`src/rtl/window_fetch.sv`:
```
// 3x3 window fetcher: reads the nine neighbourhood pixels from a single-port
// synchronous RAM, zero-pads out-of-image positions, and presents the window with a done pulse.
module window_fetch #(
  parameter int unsigned          N   = 64,
  parameter int unsigned          AW  = 12,
  parameter int unsigned          DW  = 8,
  parameter logic [DW-1:0]        PAD = '0
) (
  input  logic                    clk,
  input  logic                    rst_n,
  input  logic                    start,
  input  logic [$clog2(N)-1:0]    i,
  input  logic [$clog2(N)-1:0]    j,
  input  logic [AW-1:0]           l0,
  input  logic [AW-1:0]           l1,
  input  logic [AW-1:0]           l2,
  input  logic [AW-1:0]           l3,
  input  logic [AW-1:0]           l4,
  input  logic [AW-1:0]           l5,
  input  logic [AW-1:0]           l6,
  input  logic [AW-1:0]           l7,
  input  logic [AW-1:0]           l8,
  output logic                    mem_rd,
  output logic [AW-1:0]           mem_addr,
  input  logic [DW-1:0]           mem_data,
  output logic                    busy,
  output logic                    done,
  output logic [DW-1:0]           p0,
  output logic [DW-1:0]           p1,
  output logic [DW-1:0]           p2,
  output logic [DW-1:0]           p3,
  output logic [DW-1:0]           p4,
  output logic [DW-1:0]           p5,
  output logic [DW-1:0]           p6,
  output logic [DW-1:0]           p7,
  output logic [DW-1:0]           p8
);

  localparam int unsigned IW = $clog2(N);

  typedef enum logic [1:0] {IDLE, READ, WAIT, DONE} state_t;

  state_t          state, state_d;
  logic [3:0]      idx;
  logic [8:0]      mask, new_mask;
  logic [AW-1:0]   lat_l [9];
  logic [DW-1:0]   win   [8];
  logic [DW-1:0]   p_q   [9];
  logic [AW-1:0]   l_in  [9];
  logic [2:0]      cap_slot;

  assign l_in = '{l0, l1, l2, l3, l4, l5, l6, l7, l8};

  // Data for the read issued at idx-1 arrives while idx is current
  assign cap_slot = 3'(idx - 4'd1);

  always_comb begin
    new_mask = '1;
    if (i == '0)          begin new_mask[0] = 1'b0; new_mask[1] = 1'b0; new_mask[2] = 1'b0; end
    if (i == IW'(N - 1))  begin new_mask[6] = 1'b0; new_mask[7] = 1'b0; new_mask[8] = 1'b0; end
    if (j == '0)          begin new_mask[0] = 1'b0; new_mask[3] = 1'b0; new_mask[6] = 1'b0; end
    if (j == IW'(N - 1))  begin new_mask[2] = 1'b0; new_mask[5] = 1'b0; new_mask[8] = 1'b0; end
  end

  always_comb begin
    state_d  = state;
    mem_rd   = 1'b0;
    mem_addr = '0;
    unique case (state)
      IDLE: if (start) state_d = READ;
      READ: begin
        mem_rd   = mask[idx];
        mem_addr = mask[idx] ? lat_l[idx] : '0;
        if (idx == 4'd8) state_d = WAIT;
      end
      WAIT:    state_d = DONE;
      DONE:    state_d = IDLE;
      default: state_d = IDLE;
    endcase
  end

  assign busy = (state != IDLE);
  assign done = (state == DONE);

  always_ff @(posedge clk or negedge rst_n) begin
    if (!rst_n) begin
      state <= IDLE;
      idx   <= '0;
      mask  <= '0;
      for (int unsigned k = 0; k < 9; k++) begin
        lat_l[k] <= '0;
        p_q[k]   <= '0;
      end
      for (int unsigned k = 0; k < 8; k++) win[k] <= '0;
    end else begin
      state <= state_d;
      unique case (state)
        IDLE: if (start) begin
          idx   <= '0;
          mask  <= new_mask;
          lat_l <= l_in;
        end
        READ: begin
          idx <= idx + 4'd1;
          if (idx != '0) win[cap_slot] <= mask[cap_slot] ? mem_data : PAD;
        end
        WAIT: begin
          // Slot 8 bypasses win and lands directly in the output register
          for (int unsigned k = 0; k < 8; k++) p_q[k] <= win[k];
          p_q[8] <= mask[8] ? mem_data : PAD;
        end
        default: ;
      endcase
    end
  end

  assign p0 = p_q[0];
  assign p1 = p_q[1];
  assign p2 = p_q[2];
  assign p3 = p_q[3];
  assign p4 = p_q[4];
  assign p5 = p_q[5];
  assign p6 = p_q[6];
  assign p7 = p_q[7];
  assign p8 = p_q[8];

endmodule

```
`config.mk`:
```
export PLATFORM = ihp-sg13g2
export DESIGN_NAME = window_fetch
export DESIGN_NICKNAME = d
export VERILOG_FILES = /design/src/rtl/window_fetch.sv
export SDC_FILE = /design/constraint.sdc
export NUM_CORES = 1
export LEC_CHECK = 0
export BUFFER_PORTS_ARGS = -buffer_cell sg13g2_buf_2
export CELL_PAD_IN_SITES_DETAIL_PLACEMENT = 0
export CELL_PAD_IN_SITES_GLOBAL_PLACEMENT = 1
export CORE_ASPECT_RATIO = 0.7
export CORE_MARGIN = 25
export CORE_UTILIZATION = 25
export DETAILED_ROUTE_END_ITERATION = 7
export GPL_TIMING_DRIVEN = 0
export PLACE_DENSITY_LB_ADDON = 0.1
export SETUP_SLACK_MARGIN = 0.5
export SKIP_CTS_REPAIR_TIMING = 1
export SYNTH_ARGS = -nofsm -noshare
export SYNTH_HDL_FRONTEND = slang
export SYNTH_SLANG_ARGS = --single-unit
```
`constraint.sdc`:
```
create_clock -name clk -period 1.5 [get_ports clk]
set_clock_uncertainty 0.05 [all_clocks]
set_input_delay 0 -clock clk [delete_from_list [all_inputs] [get_ports clk]]
set_output_delay 0 -clock clk [all_outputs]
set_load 0.005 [all_outputs]
```
==> results of run 1 <==
## path summary, 6_finish.rpt
kind	cells past startpoint	slack, ns	to
worst max-delay path	12	-0.34	mem_addr[0]
worst min-delay path	4	0.03	mask[3]
worst max register to register	12	-0.03	win[29]
worst min register to register	2	0.23	win[55]
max in group asynchronous	6	0.25	p5[2]
min in group asynchronous	2	0.11	win[7]
## kinds of logic after synthesis
group	count (synthesis)	share of synthesized area
buf+inv	85	0.0465
flops	259	0.619
xor+xnor	1	0.000709
compound gates	146	0.0690
simple gates	196	0.0779
mux	203	0.187
## cell type report
cell class,count,area share
inverter,17,0.00383
multi-input combinational,546,0.237
buffer,68,0.0482
timing repair buffer,483,0.201
sequential,259,0.433
clock buffer,50,0.0773
## metal layers
layer	track usage	share of wire	up-vias	wire length, um
Metal1	-	-	4414	-
Metal2	0.146	0.49	3949	30100
Metal3	0.130	0.50	39	31000
Metal4	0	0.0086	3	532
Metal5	0	0.0015	-	94
## report_power, final
group | switching, uW | internal, uW
sequential | 1000 | 13400
clock | 2320 | 4840
combinational | 4310 | 5160
total | 7630 | 23400
## critical path, stage by stage (launching register included)
cell and delay, ns:
sg13g2_dfrbpq_2 0.18, sg13g2_buf_8 0.08, sg13g2_buf_16 0.07, sg13g2_buf_16 0.07
sg13g2_buf_1 0.11, sg13g2_buf_16 0.10, sg13g2_buf_16 0.08, sg13g2_buf_4 0.07
sg13g2_mux2_1 0.14, sg13g2_mux4_1 0.20, sg13g2_nand3_1 0.18, sg13g2_a21oi_2 0.14
sg13g2_buf_2 0.10
## flip-flops by register name, summed over array words and instances, names as in the netlist
name,count
idx,4
lat_l,108
mask,9
p0,8
p1,8
p2,8
p3,8
p4,8
p5,8
p6,8
p7,8
p8,8
state,2
win,64
## cells in the mapped netlist, types with 8 or more instances
cell type | n | area share
sg13g2_nor3_1 | 8 | 0.0035
sg13g2_nand2b_1 | 10 | 0.0044
sg13g2_buf_2 | 19 | 0.0084
sg13g2_nor2_1 | 21 | 0.0074
sg13g2_a21oi_1 | 19 | 0.0084
sg13g2_dfrbpq_1 | 259 | 0.62
sg13g2_nand2_1 | 106 | 0.038
sg13g2_o21ai_1 | 101 | 0.045
sg13g2_buf_1 | 27 | 0.0096
sg13g2_a22oi_1 | 14 | 0.0074
sg13g2_nand3_1 | 12 | 0.0053
sg13g2_a221oi_1 | 11 | 0.0078
sg13g2_mux2_1 | 196 | 0.17
sg13g2_buf_4 | 8 | 0.0057
sg13g2_inv_1 | 16 | 0.0043
sg13g2_buf_8 | 12 | 0.014
sg13g2_or2_1 | 10 | 0.0044
## through the flow
| stage | hold slack, ns | setup slack [ns] | cell area, um2 | instances | power, uW |
|---|---|---|---|---|---|
| 3_5_place_dp | 0.133 | -1.15 | 23400 | 1205 | 22500 |
| 4_1_cts | -0.189 | -1.47 | 25700 | 1255 | 29700 |
| 5_1_grt | 0.00395 | -0.492 | 29300 | 1423 | 32500 |
| 2_1_floorplan | 0.0470 | 0.273 | 20700 | 890 | 18900 |
| 6_report | 0.0297 | -0.341 | 29300 | 1423 | 31000 |
| 3_3_place_gp | 0.132 | -2.60 | 22700 | 1107 | 22300 |
==> impl_metrics.env, run 1 <==
export IMPL_ir_drop_mv=10.5
export IMPL_startpoint_type="register"
export IMPL_status="finished, violations left"
export IMPL_insertedDiodeCount=0
export IMPL_synth_yosys_seq_area_share=0.619
export IMPL_share_of_layout_cells_above_drive_strength_1=0.287
export IMPL_vias_per_cell=5.91
export IMPL_insertion_delay_ns=0.27
export IMPL_numCtsBuffers=42
export IMPL_worst_hold_startpoint="j[5]"
export IMPL_grt_remaining_overflow=0
export IMPL_total_number_of_h_tree_levels=3
export IMPL_via_count_of_the_first_global_routing_pass=9040
export IMPL_finalWirelength_um=61800
export IMPL_most_common_layout_cells="254 x sg13g2_dfrbpq_1, 230 x sg13g2_buf_2, 194 x sg13g2_mux2_1"
export IMPL_dieHeight_um=290
export IMPL_synth_net_count=1021
export IMPL_dieWidth_um=392
export IMPL_nNetsFinal=1548
export IMPL_max_cap_violations=0
export IMPL_crit_start="idx[2]"
export IMPL_fin_tns_setup_ns=-3.09
export IMPL_syn_area_um2=20500
export IMPL_final_hold_violation_count=0
export IMPL_clock_sinks=259
export IMPL_rsz0062_at_grt="true"
export IMPL_cts_tree="built"
export IMPL_tightestPinTransition_ns=0.386
export IMPL_powerDensity_nw_per_um2=1060
export IMPL_grt_antenna_before_repair=0
export IMPL_buffer_ports_inserted=217
export IMPL_violations="negative setup slack"
export IMPL_rows=62
export IMPL_grt_pass1_wl_um=83600
export IMPL_worstPathArrival_ns=1.79
export IMPL_cts_root_buffer="sg13g2_buf_16"
export IMPL_critPathCaptureType="primary output"
export IMPL_place_congestion=0.494
export IMPL_initialDrtViolationCount=245
export IMPL_initial_core_util=0.256
export IMPL_route_vias_total=8405
export IMPL_path_max_fanout=6
export IMPL_fp_dieArea_um2=114000
export IMPL_worst_slack_ns=-0.341
export IMPL_tapCellCount=0
export IMPL_synth_cell_type_count=33
export IMPL_cellLeakagePower_uw=3.43
export IMPL_global_route_usage_total=0.0689
export IMPL_grt_start_max_net_pins=9
export IMPL_postSynth_topFlopCell="sg13g2_dfrbpq_1"
export IMPL_drt_first_pass_iters=4
export IMPL_hpwlAfterDp_um=48400
export IMPL_cts_reportedPaths_clkPinSlew_ns=0.03
export IMPL_rr_startpoint="idx[1]"
export IMPL_final_setup_viol_count=16
export IMPL_avgSynthCellArea_um2=23.0
export IMPL_timing_worst_setup_path_type="reg -> out"
export IMPL_slew_headroom=0.846
export IMPL_placeableCoreArea_um2=80000
export IMPL_drc=0
export IMPL_area_growth_synth_to_final_pct=43.2
export IMPL_fin_util=0.367
export IMPL_seq_area_um2=12700
export IMPL_yosys_warnings=1
export IMPL_period_needed_ns=1.84
export IMPL_synthCells=890
export IMPL_final_min_period_over_clock_period=1.23
export IMPL_wl_per_cell_um=43.4
export IMPL_mostFrequentLayoutCell="sg13g2_dfrbpq_1"
export IMPL_clk_path_buf_depth=3
export IMPL_finalMaxSlewViolations=0
export IMPL_min_path_type="in -> reg"
export IMPL_multi_input_area_um2=6960
export IMPL_critPathRequiredTime_ns=1.45
export IMPL_final_antenna_net_count=0
export IMPL_fanout_violations=0
export IMPL_top_ports=218
export IMPL_synth_seq_cells=259
export IMPL_fill_cells=4934
export IMPL_fmaxAchievable_ghz=0.543
No activity file was read; power rests on OpenSTA's default activity.
==> run 2: changes to the inputs <==
- CORE_UTILIZATION: 25 -> 30
- PLACE_DENSITY_LB_ADDON: 0.1 -> 0.3
==> run 2 against run 1 <==
Worst hold slack lost 0.020 ns. Largest cell class unchanged. Global-route usage is 0.25 points higher. The flow still finishes with violations (negative setup slack). Largest power group unchanged. Non-clock buffer count down 6. Critical path depth increased by 1. Sequential cell count stayed put.
==> impl_metrics.env, run 2 (synthesized netlist as in run 1, its figures left out) <==
export IMPL_min_path_type="in -> reg"
export IMPL_violations="negative setup slack"
export IMPL_final_setup_viol_count=13
export IMPL_dieWidth_um=362
export IMPL_critPathCaptureType="primary output"
export IMPL_net_switching_power_uw=7360
export IMPL_largest_registers="lat_l: 108 flops, win: 64 flops, mask: 9 flops"
export IMPL_final_hold_violation_count=0
export IMPL_mostFrequentLayoutCell="sg13g2_dfrbpq_1"
export IMPL_placeableCoreArea_um2=67100
export IMPL_rows=57
export IMPL_top_ports=218
export IMPL_buffer_ports_inserted=217
export IMPL_final_antenna_net_count=0
export IMPL_crit_start="idx[2]"
export IMPL_status="finished, violations left"
export IMPL_critPathRequiredTime_ns=1.45
export IMPL_numCtsBuffers=42
export IMPL_most_common_layout_cells="255 x sg13g2_dfrbpq_1, 234 x sg13g2_buf_2, 192 x sg13g2_mux2_1"
export IMPL_largest_register_ff_count=108
export IMPL_rr_startpoint="idx[2]"
export IMPL_drt_first_pass_iters=4
export IMPL_largest_register="lat_l"
export IMPL_initialDrtViolationCount=276
export IMPL_finalWirelength_um=55800
export IMPL_insertedDiodeCount=0
export IMPL_pwr_share_seq=0.468
export IMPL_worstPathArrival_ns=1.75
export IMPL_slew_headroom=0.874
export IMPL_final_min_period_over_clock_period=1.20
export IMPL_vias_per_cell=6.00
export IMPL_tightestPinTransition_ns=0.315
export IMPL_cts_reportedPaths_clkPinSlew_ns=0.03
export IMPL_clock_sinks=259
export IMPL_cts_root_buffer="sg13g2_buf_16"
export IMPL_period_needed_ns=1.80
export IMPL_fin_tns_setup_ns=-2.47
export IMPL_timing_worst_setup_path_type="reg -> out"
export IMPL_dieHeight_um=269
export IMPL_share_of_total_power_in_combinational_logic=0.300
export IMPL_finalMaxSlewViolations=0
export IMPL_rsz0062_at_grt="true"
export IMPL_route_vias_total=8496
export IMPL_dp_slack_ns=-1.00
export IMPL_grt_remaining_overflow=0
export IMPL_area_growth_synth_to_final_pct=43.3
export IMPL_insertion_delay_ns=0.27
export IMPL_place_congestion=0.523
export IMPL_drc=0
export IMPL_global_route_usage_total=0.0714
export IMPL_fp_dieArea_um2=97300
export IMPL_worst_hold_startpoint="i[4]"
export IMPL_fill_cells=3858
export IMPL_grt_pass1_wl_um=76400
export IMPL_clk_path_buf_depth=3
export IMPL_switching_share=0.240
export IMPL_nNetsFinal=1542
export IMPL_path_max_fanout=8
export IMPL_share_of_layout_cells_above_drive_strength_1=0.290
export IMPL_cts_tree="built"
export IMPL_grt_antenna_before_repair=0
export IMPL_hpwlAfterDp_um=43200
export IMPL_worst_slack_ns=-0.301
export IMPL_wl_per_cell_um=39.4
export IMPL_powerDensity_nw_per_um2=1050
export IMPL_initial_core_util=0.305
export IMPL_grt_start_max_net_pins=9
export IMPL_max_cap_violations=0
export IMPL_startpoint_type="register"
export IMPL_fmaxAchievable_ghz=0.555
export IMPL_ir_drop_mv=18.9
export IMPL_via_count_of_the_first_global_routing_pass=8956
export IMPL_cellLeakagePower_uw=2.65
export IMPL_tapCellCount=0
export IMPL_power_clock_fraction=0.233
export IMPL_fanout_violations=0
export IMPL_fin_util=0.437
export IMPL_total_number_of_h_tree_levels=3
export IMPL_power_report_internal_total_uw=23300
==> run 2: changes by cell type in the layout (fill, tap and decap cells not counted), sizes merged <==
cell,delta
dlygate4sd3,-3
buf,-3
==> run 2: metal layers <==
layer	up-vias	routed length, um	GRT usage
Metal4	0	356	0.000389
Metal1	4395	-	-
Metal5	-	0	0
Metal2	4042	28800	0.162
Metal3	59	26600	0.126
==> run 2: through the flow <==
| step | total power [uW] | instance area (um2) | hold slack (ns) | cells |
|---|---|---|---|---|
| after floorplan | 18900 | 20700 | 0.0470 | 890 |
| after global placement | 21900 | 22700 | 0.130 | 1107 |
| after detailed placement | 22100 | 23400 | 0.141 | 1204 |
| after CTS | 29300 | 25600 | -0.170 | 1254 |
| after global routing | 32000 | 29400 | 0.00437 | 1417 |
| final | 30700 | 29400 | 0.00983 | 1417 |
==> run 2: power groups by stage <==
stage | combinational (uW) | sequential (uW) | clock (uW)
floorplan | 4760 | 14100 | 0
CTS | 7720 | 14400 | 7180
finish | 9200 | 14400 | 7140
global placement | 7420 | 14500 | 0
global route | 9940 | 14600 | 7460
detailed placement | 7700 | 14400 | 0
==> run 2: final timing paths <==
check	to	slack [ns]	cells past startpoint
max	mem_addr[6]	-0.30	13
max in group asynchronous	lat_l[67]	0.31	6
min	mask[7]	0.01	3
max reg2reg	win[50]	0.01	10
min in group asynchronous	lat_l[93]	0.34	3
min reg2reg	win[6]	0.23	2
==> run 2: layout make-up <==
cell class,instances,area [um2],share of cell area
multi-input cells,546,6950,0.237
clock buffers,50,2270,0.0773
inverters,17,109,0.00371
flip-flops and latches,259,12700,0.432
repair buffers,477,5890,0.201
plain buffers,68,1440,0.0489
==> run 2: worst max-delay path: stages, from the launching register on <==
cell and delay [ns]:
sg13g2_dfrbpq_2 0.18, sg13g2_buf_8 0.08, sg13g2_buf_16 0.07, sg13g2_buf_16 0.07, sg13g2_buf_1 0.07, sg13g2_mux2_1 0.14
sg13g2_nor2b_1 0.04, sg13g2_nor4_2 0.14, sg13g2_a22oi_1 0.12, sg13g2_buf_4 0.12, sg13g2_buf_16 0.08, sg13g2_buf_16 0.08
sg13g2_a221oi_1 0.15, sg13g2_buf_2 0.14
==> run 3: changes to the inputs <==
- CTS_CLUSTER_SIZE: not set -> 5
- clock period: 1.5 -> 2 ns (I/O delays scaled with it)
==> run 3 against run 2 <==
The run now ends clean. Register-to-register slack better by 0.51 ns. First-iteration DRC count rose by 4.0%. Routed wire length rose by 0.78%. Sequential power fell by 25%. Worst hold slack worse by 0.0019 ns. Sequential share of layout area is essentially flat. Total power down 22%. Die area unchanged. Clock power fell by 7.0%. Largest cell class unchanged.
==> impl_metrics.env, run 3 (synthesized netlist as in run 1, its figures left out) <==
export IMPL_final_hold_violation_count=0
export IMPL_dp_slack_ns=-0.517
export IMPL_fin_tns_setup_ns=0
export IMPL_insertion_delay_ns=0.28
export IMPL_largest_register_ff_count=108
export IMPL_rows=57
export IMPL_powerDensity_nw_per_um2=821
export IMPL_clock_sinks=259
export IMPL_grt_antenna_before_repair=0
export IMPL_metal4_wirelength_um=548
export IMPL_grt_start_max_net_pins=9
export IMPL_tightestPinTransition_ns=0.351
export IMPL_hpwlAfterDp_um=42900
export IMPL_nNetsFinal=1572
export IMPL_critPathRequiredTime_ns=1.95
export IMPL_mostFrequentLayoutCell="sg13g2_dfrbpq_1"
export IMPL_place_congestion=0.521
export IMPL_fmaxAchievable_ghz=0.552
export IMPL_clk_path_buf_depth=3
export IMPL_top_ports=218
export IMPL_placeableCoreArea_um2=67100
export IMPL_placedCellCount=1205
export IMPL_finalMaxSlewViolations=0
export IMPL_postLayoutCellArea_um2=29300
export IMPL_insertedDiodeCount=0
export IMPL_cellLeakagePower_uw=2.65
export IMPL_fp_dieArea_um2=97300
export IMPL_drc=0
export IMPL_min_path_type="in -> reg"
export IMPL_most_common_layout_cells="257 x sg13g2_dfrbpq_1, 245 x sg13g2_buf_2, 194 x sg13g2_mux2_1"
export IMPL_final_min_period_over_clock_period=0.905
export IMPL_numCtsBuffers=61
export IMPL_grt_remaining_overflow=0
export IMPL_drt_first_pass_iters=4
export IMPL_total_number_of_h_tree_levels=3
export IMPL_rsz0062_at_grt="true"
export IMPL_final_setup_viol_count=0
export IMPL_finalWirelength_um=56200
export IMPL_buffer_ports_inserted=217
export IMPL_cts_root_buffer="sg13g2_buf_16"
export IMPL_tapCellCount=0
export IMPL_grt_pass1_wl_um=76200
export IMPL_place_area_um2=23200
export IMPL_fanout_violations=0
export IMPL_startpoint_type="register"
export IMPL_fill_cells=3866
export IMPL_post_route_total_power_uw=24100
export IMPL_post_route_metal2_wirelength_um=29600
export IMPL_dieWidth_um=362
export IMPL_critPathCaptureType="primary output"
export IMPL_path_max_fanout=7
export IMPL_dr_wl_metal3_um=26100
export IMPL_worst_slack_ns=0.189
export IMPL_dieHeight_um=269
export IMPL_ir_drop_mv=12.4
export IMPL_largest_registers="lat_l: 108 flops, win: 64 flops, mask: 9 flops"
export IMPL_route_vias_total=8611
export IMPL_vias_per_cell=5.96
export IMPL_cts_tree="built"
export IMPL_timing_worst_setup_path_type="reg -> out"
export IMPL_global_route_usage_total=0.0715
export IMPL_max_cap_violations=0
export IMPL_largest_register="lat_l"
export IMPL_wl_per_cell_um=38.9
export IMPL_share_of_layout_cells_above_drive_strength_1=0.277
export IMPL_via_count_of_the_first_global_routing_pass=8900
export IMPL_final_antenna_net_count=0
export IMPL_stdcell_count=1444
export IMPL_status="finished clean"
export IMPL_initialDrtViolationCount=287
export IMPL_area_growth_synth_to_final_pct=43.1
export IMPL_worstPathArrival_ns=1.76
export IMPL_period_needed_ns=1.81
export IMPL_initial_core_util=0.305
export IMPL_slew_headroom=0.860
export IMPL_cts_reportedPaths_clkPinSlew_ns=0.02
[run 3: worst paths after layout]
kind | from | endpoint | slack [ns] | cells past startpoint
max reg2reg | idx[1] | win[5] | 0.52 | 11
max in group asynchronous | rst_n | win[2] | 0.86 | 6
min in group asynchronous | rst_n | lat_l[87] | 0.37 | 3
min reg2reg | win[24] | win[24] | 0.23 | 2
min | j[3] | mask[3] | 0.008 | 4
max | idx[2] | mem_addr[6] | 0.19 | 13
[run 3: metal layers]
| metal | track usage | vias up | part of all wire |
|---|---|---|---|
| Metal3 | 0.126 | 85 | 0.46 |
| Metal5 | 0 | - | 0 |
| Metal1 | - | 4449 | - |
| Metal2 | 0.163 | 4077 | 0.53 |
| Metal4 | 0 | 0 | 0.0098 |
[run 3: final cells by class]
cell class              instances  area (um2)  area share
repair buffers                488        5610       0.191
plain buffers                  68        1040      0.0356
flip-flops and latches        259       12700       0.433
multi-input cells             546        6920       0.236
clock buffers                  65        2950       0.101
clock inverters                 1        5.44    0.000186
inverters                      17        99.8     0.00340
[run 3: power breakdown]
part           switching [uW]  total (uW)  internal [uW]
logic                    3010        6630           3620
clock network            1930        6640           4710
registers                 752       10800          10000
total                    5690       24100          18400
[run 3: critical path, cell delays in order, from the launching register on]
cell	delay [ns]
sg13g2_dfrbpq_2	0.18
sg13g2_buf_8	0.08
sg13g2_buf_16	0.07
sg13g2_buf_16	0.07
sg13g2_buf_16	0.07
sg13g2_buf_16	0.08
sg13g2_buf_16	0.07
sg13g2_buf_16	0.07
sg13g2_nand2b_1	0.04
sg13g2_o21ai_1	0.13
sg13g2_a22oi_1	0.12
sg13g2_o21ai_1	0.07
sg13g2_a221oi_1	0.26
sg13g2_buf_2	0.15
[run 3: through the flow]
| stage | hold slack [ns] | util |
|---|---|---|
| 6_report | 0.00794 | 0.437 |
| 5_1_grt | 0.0197 | 0.437 |
| 4_1_cts | -0.181 | 0.389 |
| 3_5_place_dp | 0.135 | 0.345 |
| 3_3_place_gp | 0.128 | 0.335 |
| 2_1_floorplan | 0.0470 | - |
